**src/rtl/shift_sequencer.sv**
```systemverilog
// Multi-cycle shifter for SLL / SRA / ROR: one bit position per clock,
// counting the shift amount down, with a start/busy/done handshake.
//
//   state | meaning
//   ------+--------------------------------------------------------------
//   IDLE  | waiting for start; data register holds the last result
//   RUN   | shifting one bit per clock while cnt counts down to 1
//   DONE  | result valid for exactly one cycle (err set for mode 11)
module shift_sequencer #(
  parameter int WIDTH = 16,
  parameter int AMT_W = 4
) (
  input  logic             clk,
  input  logic             rst,
  input  logic             start,
  input  logic [1:0]       mode,
  input  logic [WIDTH-1:0] opnd,
  input  logic [AMT_W-1:0] amt,
  output logic             busy,
  output logic             done,
  output logic [WIDTH-1:0] result,
  output logic             err
);

  typedef enum logic [1:0] {
    IDLE = 2'b00,
    RUN  = 2'b01,
    DONE = 2'b10
  } state_t;

  localparam logic [1:0] MODE_SLL = 2'b00;
  localparam logic [1:0] MODE_SRA = 2'b01;
  localparam logic [1:0] MODE_ROR = 2'b10;
  localparam logic [1:0] MODE_BAD = 2'b11;

  state_t           state;
  logic [WIDTH-1:0] data;
  logic [WIDTH-1:0] step;
  logic [AMT_W-1:0] cnt;
  logic [1:0]       mode_q;

  // One-bit step of the data register according to the latched mode.
  always_comb begin
    step = data;
    case (mode_q)
      MODE_SLL: step = {data[WIDTH-2:0], 1'b0};
      MODE_SRA: step = {data[WIDTH-1], data[WIDTH-1:1]};
      MODE_ROR: step = {data[0], data[WIDTH-1:1]};
      default:  step = data;
    endcase
  end

  // Sequencer FSM with the datapath registers and Moore-registered outputs.
  always_ff @(posedge clk) begin
    if (rst) begin
      state  <= IDLE;
      data   <= '0;
      cnt    <= '0;
      mode_q <= '0;
      busy   <= 1'b0;
      done   <= 1'b0;
      err    <= 1'b0;
    end else begin
      case (state)
        IDLE: begin
          if (start) begin
            data   <= opnd;
            mode_q <= mode;
            cnt    <= amt;
            busy   <= 1'b1;
            if (mode == MODE_BAD) begin
              state <= DONE;
              done  <= 1'b1;
              err   <= 1'b1;
            end else if (amt == '0) begin
              state <= DONE;
              done  <= 1'b1;
              err   <= 1'b0;
            end else begin
              state <= RUN;
              done  <= 1'b0;
              err   <= 1'b0;
            end
          end
        end
        RUN: begin
          data <= step;
          cnt  <= cnt - AMT_W'(1);
          // cnt==1 is the last step, so cnt never wraps below zero
          if (cnt == AMT_W'(1)) begin
            state <= DONE;
            done  <= 1'b1;
          end
        end
        DONE: begin
          state <= IDLE;
          busy  <= 1'b0;
          done  <= 1'b0;
          err   <= 1'b0;
        end
        default: begin
          state <= IDLE;
          busy  <= 1'b0;
          done  <= 1'b0;
          err   <= 1'b0;
        end
      endcase
    end
  end

  assign result = data;

endmodule

```
**config.mk**
```make
export PLATFORM = ihp-sg13g2
export DESIGN_NAME = shift_sequencer
export DESIGN_NICKNAME = d
export VERILOG_FILES = /design/src/rtl/shift_sequencer.sv
export SDC_FILE = /design/constraint.sdc
export NUM_CORES = 1
export LEC_CHECK = 0
export BUFFER_PORTS_ARGS = -buffer_cell sg13g2_buf_2
export CAP_MARGIN = 20
export CORE_MARGIN = 17
export CORE_UTILIZATION = 40
export DETAILED_ROUTE_END_ITERATION = 10
export PLACE_DENSITY = 0.69
export SETUP_SLACK_MARGIN = 0.3
export SLEW_MARGIN = 20
export SYNTH_ARGS = -nofsm -noshare
export SYNTH_HDL_FRONTEND = slang
export SYNTH_SLANG_ARGS = --single-unit
```
**constraint.sdc**
```tcl
create_clock -name clk -period 2.4 [get_ports clk]
set_input_delay 0.48 -clock clk [delete_from_list [all_inputs] [get_ports clk]]
set_output_delay 0.48 -clock clk [all_outputs]
set_load 0.01 [all_outputs]
```
==> flow_summary.ini, run 1 <==
[status]
status = finished clean

[global_route]
track_usage_pct = 5.71
gr-total-overflow = 0
antenna_found_initial = 0
grt_pass1_vias = 1536
grt_pass1_wl_um = 9190
grt_max_degree = 9

[power_and_ir_drop]
p_seq_share_pct = 62.1
p_sw_share_pct = 24.8
p_clk_share_pct = 16.0
peakVddDrop_uv = 4580
power_density_nw_per_um2 = 321
pwr-share-comb_pct = 21.9
leakagePower_uw = 0.232
p_int_uw = 852
p_switching_uw = 281

[placed_design]
gp_congestion = 0.505
placed_cells = 253
dp_hpwl_um = 4550
dp_slack_ns = 0.728
io_buffer_count = 43

[clock_tree]
cts.htree.levels = 2
clk_latency_ns = 0.20
cts.repair.resized = 0
clockBufferDepth = 2
clockRootBuffer = buf_4
cts_setup_buffers = 0
cts-buffers-inserted = 5
tritoncts = done
cts_sinks = 26
path_clk_slew_ns = 0.05
postCtsHoldBufs = 0

[floorplan]
die_h_um = 120
io_pins = 44
core_um2 = 7110
nWellTaps = 0
die-width_um = 120
rows = 22
floorplan.initialDensity_pct = 41.6
die_area_um2 = 14400

[sta]
rsz0062_at_grt = false
timing.final.ws_setup_ns = 0.940
final.setup.tns_ns = 0
slew_violations = 0
fin_skew_ns = 0.00577
period_minus_slack_ns = 1.46
clock.fmax_mhz = 685
whs_ns = 0.302
tightest_slew_ns = 0.425
fanout_violations = 0
finalSetupViolations = 0
slew_headroom_pct = 83.1
fin_crit_sh_pct = 60.8
timing_hold_violations_final = 0

[routing]
wl_metal2_um = 3270
drt_wl_total_um = 5780
vias_per_cell = 5.67
via_count = 1473
drt-initial-drc-count = 80
wl_per_cell_um = 22.2
firstDrtPassIters = 4
wl_metal4_um = 32
metal3WireLength_um = 2470
final_antenna_net_count = 0
drc_errors = 0

[worst_hold_path]
min_path_type = reg2reg

[critical_path]
cp.arrival_ns = 1.54
critPathKind = in2reg
path_cells = buf_2 > nor2_1 > nand3b_1 > buf_1 > nor4_2 > a21o_1
crit_required_ns = 2.48
start_kind = input pin
crit_path_max_fanout = 8
endpoint_kind = flip-flop
max_stage_delay_ns = 0.37
slowest_stage = nand3b_1

[final_layout]
fin_cells = 260
n_antenna_cell = 0
post-route-util_pct = 49.6
drive_gt1_share_pct = 23.5
fin_nets = 285
syn2layout_area_growth_pct = 19.2
final-seq-area_um2 = 1270
multi_input_area_um2 = 1460
final.fill_count = 452

[logic_synthesis]
synthTopCellsByCount = nor3_1, dfrbpq_1, nor2_1, a21o_1
synth_top_area_share_pct = 43.0
synth-seq-cells = 26
synth_top_area_cell = dfrbpq_1
avgSynthCellArea_um2 = 16.1
yosysMostFrequentCell = nor3_1
ys.flop_type = dfrbpq_1
synth.top_cells.by_area = dfrbpq_1, nor3_1, nor4_2, a21o_1, nor2_1
syn_inst = 184
synth_seq_area_share_pct = 43.0
yosys_warnings = 1
synth_cell_type_count = 29
netlist_area_um2 = 2960

[job]
max_cap_viol_count = 0
==> power groups by stage <==
stage	logic [µW]	registers [µW]	clock network, µW
global placement	245	712	0
CTS	248	705	186
detailed placement	247	714	0
finish	248	704	182
floorplan	181	711	0
global route	277	711	204
==> layout by cell type, fill, tap and decap left out, types with 5 or more instances in the layout <==
| master | n |
|---|---|
| buf_2 | 43 |
| nor3_1 | 32 |
| dfrbpq_1 | 26 |
| tiehi | 26 |
| nor2_1 | 23 |
| a21o_1 | 15 |
| buf_1 | 14 |
| nor4_2 | 10 |
| a21oi_1 | 10 |
| nand2_1 | 8 |
| inv_1 | 7 |
| o21ai_1 | 6 |
| nor4_1 | 6 |
| buf_4 | 5 |
==> kinds of logic after synthesis <==
logic type	Yosys count	share of synthesized area [%]
AOI/OAI and AO/OA	36	13.8
xor gates and xnor gates	2	0.981
buffers and inverters	18	7.30
DFF	26	43.0
muxes	1	0.613
other	1	0.245
and+or+nand+nor	100	34.0
==> final timing paths <==
check	startpoint	end	slack (ns)	cells after the start
worst max-delay path	rst	result[7]	0.94	6
worst min-delay path	busy	busy	0.30	2
worst max register to register	mode_q[0]	result[7]	0.99	5
worst min register to register	busy	busy	0.30	2
==> metal layers <==
layer	vias to the layer above	share of wire (%)	global-route usage [%]
Metal1	806	-	-
Metal2	655	57	14.8
Metal3	12	43	8.78
Metal4	0	0.55	0
Metal5	-	0	0
==> final cells by class <==
class                   instances  area share [%]
clock buffers                   5            2.06
clock inverters                 2           0.309
inverters                       5           0.772
multi-input cells             139            41.5
flip-flops and latches         26            36.1
tie cells                      26            5.35
repair buffers                 57            13.9
==> through the flow <==
step	cell area (µm²)	total power [µW]
5_1_grt	3530	1190
2_1_floorplan	3140	891
4_1_cts	3530	1140
6_report	3530	1130
3_5_place_dp	3440	961
3_3_place_gp	3440	957
==> state kept, by name, indices dropped and copies added (netlist names) <==
signal,flops
result,16
cnt,4
mode_q,2
busy,1
done,1
err,1
state,1
==> critical path, delay by kind of cell <==
family	cells	cell delay, ns
AOI/OAI and AO/OA	1	0.10
and+or+nand+nor	3	0.60
buffers and inverters	2	0.35
No activity file was read; power rests on OpenSTA's default activity.
==> inputs of run 2 (changes only) <==
Settings changed: ABC_AREA set to 1, PLACE_DENSITY 0.69 to 0.68.
Clock period 2.4 ns to 1.5 ns, I/O delays scaled along.
==> run 2 against run 1 <==
  * Area after synthesis is 12% higher
  * Clock power is 56% higher
  * Sequential share of layout area is 4.1 points lower
  * Synthesized cell count is 41% higher
  * Power is 81% higher
  * Count of clock-buffer cells in the layout stayed put
  * Non-clock buffer count is 7 higher
  * Via count is 14% higher
  * Sequential cell count stayed put
  * Worst hold slack worse by 0.041 ns
  * Core utilization is 1.1 points higher
  * Critical endpoint is now result[13]
  * Largest power group unchanged
  * Highest routed layer unchanged
==> flow_summary.ini, run 2 <==
[status]
status = finished clean

[critical_path]
cp.arrival_ns = 1.17
crit_required_ns = 1.59
critPathKind = reg2reg
crit_path_max_fanout = 8
endpoint_kind = flip-flop
start_kind = flip-flop

[logic_synthesis]
syn_inst = 260
synthTopCellsByCount = nand2_1, nor2b_1, nand2_2, dfrbpq_1, inv_1
synth_cell_type_count = 19
synth.top_cells.by_area = dfrbpq_1, nand2_1, nand2_2, nor2b_1, nand3_1
synth_top_area_cell = dfrbpq_1
yosysMostFrequentCell = nand2_1
avgSynthCellArea_um2 = 12.7
yosys_warnings = 1
ys.flop_type = dfrbpq_1
synth-seq-cells = 26
netlist_area_um2 = 3300
synth_top_area_share_pct = 38.6
synth_seq_area_share_pct = 38.6

[routing]
wl_metal2_um = 3380
drt_wl_total_um = 6140
wl_metal4_um = 47
drc_errors = 0
final_antenna_net_count = 0
firstDrtPassIters = 4
via_count = 1686
wl_per_cell_um = 17.8
metal3WireLength_um = 2710
vias_per_cell = 4.90
drt-initial-drc-count = 64

[power_and_ir_drop]
power_density_nw_per_um2 = 514
peakVddDrop_uv = 8830
leakagePower_uw = 0.255

[clock_tree]
clk_latency_ns = 0.20
cts-buffers-inserted = 5
clockBufferDepth = 2
tritoncts = done
cts_sinks = 26
cts.htree.levels = 2
path_clk_slew_ns = 0.05
clockRootBuffer = buf_4

[sta]
slew_headroom_pct = 92.7
slew_violations = 0
fin_crit_sh_pct = 72.4
timing_hold_violations_final = 0
finalSetupViolations = 0
rsz0062_at_grt = false
fin_skew_ns = 0.00214
period_minus_slack_ns = 1.09
clock.fmax_mhz = 920
final.setup.tns_ns = 0
tightest_slew_ns = 0.182
fanout_violations = 0

[final_layout]
final_cell_mix = nand2_1, buf_2, nand2_2, nor2b_1
fin_cells = 344
final_common_cell = nand2_1
final.fill_count = 495
fin_nets = 369
post-route-util_pct = 50.8
drive_gt1_share_pct = 28.2
n_antenna_cell = 0
final-seq-area_um2 = 1280
largest_register_ffs = 16
syn2layout_area_growth_pct = 20.6
multi_input_area_um2 = 1740

[placed_design]
gp_congestion = 0.495
dp_hpwl_um = 4990
io_buffer_count = 43
placed_cells = 335

[floorplan]
die-width_um = 125
floorplan.initialDensity_pct = 42.1
core_um2 = 7850
io_pins = 44
nWellTaps = 0
die_h_um = 125
die_area_um2 = 15600
rows = 23

[job]
max_cap_viol_count = 0

[global_route]
track_usage_pct = 5.63
antenna_found_initial = 0
grt_max_degree = 9
grt_pass1_vias = 1825
gr-total-overflow = 0
grt_pass1_wl_um = 10200

[worst_hold_path]
min_path_type = in2reg
==> run 2: cell types whose count changed in the layout (fill, tap and decap cells not counted), moves of 10 or more <==
| cell | before | now |
|---|---|---|
| a21o_1 | 15 | 0 |
| nor2_1 | 23 | 12 |
| nor4_2 | 10 | 0 |
| inv_1 | 7 | 26 |
| nor2b_1 | 4 | 29 |
| nor2_2 | 1 | 12 |
| nand3_1 | 4 | 22 |
| nand2_1 | 8 | 49 |
| nand2_2 | 0 | 29 |
| nor3_1 | 32 | 16 |
==> run 2: final cells by class <==
cell class | count | area share [%]
Sequential cell | 26 | 32.0
Inverter | 26 | 3.64
Timing Repair Buffer | 64 | 13.8
Tie cell | 26 | 4.74
Clock buffer | 5 | 1.82
Clock inverter | 2 | 0.273
Multi-Input combinational cell | 195 | 43.7
==> run 2: final timing paths <==
path	start	cells past startpoint	slack, ns	endpoint
worst min register to register	busy	2	0.31	busy
worst min-delay path	rst	2	0.26	state[0]
worst max-delay path	state[0]	8	0.41	result[13]
worst max register to register	state[0]	8	0.41	result[13]
==> run 2: what timing repair did <==
item / in CTS / in global routing
hold endpoints to repair: 0 / 0
setup buffers: 0 / 2
hold buffers: 0 / 0
pin swaps: 0 / 1
gates resized for setup: 3 / 3
setup endpoints to repair: 7 / 15
==> run 2: critical path, cell delays in order, from the launching register on <==
cell and delay, ns:
dfrbpq_2 0.23, inv_2 0.06, nor2_2 0.11, nand2_1 0.08, nand2_2 0.06, nor2_2 0.09
buf_2 0.14, nor3_1 0.16, nor2_2 0.05
==> run 2: report_power, final <==
part           internal, µW  total (µW)  switching [µW]
Combinational           277         633             356
Sequential             1080        1130            48.7
Clock                   128         284             156
Total                  1490        2050             561
==> run 2: cell families after synthesis <==
family	share of synthesized area, %
AOI/OAI and AO/OA	6.32
buffers and inverters	8.68
DFF	38.6
other	0.220
and+or+nand+nor	46.2
==> run 2: per-layer routing <==
metal | share of wire [%] | up-vias | GRT usage [%]
Metal1 | - | 974 | -
Metal2 | 55 | 702 | 13.6
Metal3 | 44 | 10 | 9.29
Metal4 | 0.77 | 0 | 0.153
Metal5 | 0 | - | 0
==> run 2: metrics by stage <==
step / hold slack (ns) / power (µW) / area [µm²] / setup slack [ns]
after detailed placement: 0.300 / 1770 / 3870 / 0.277
after CTS: 0.256 / 2060 / 3960 / 0.323
after global routing: 0.255 / 2180 / 3980 / 0.311
final: 0.261 / 2050 / 3980 / 0.414
after floorplan: 0.287 / 1610 / 3490 / 0.469
after global placement: 0.295 / 1760 / 3870 / 0.307
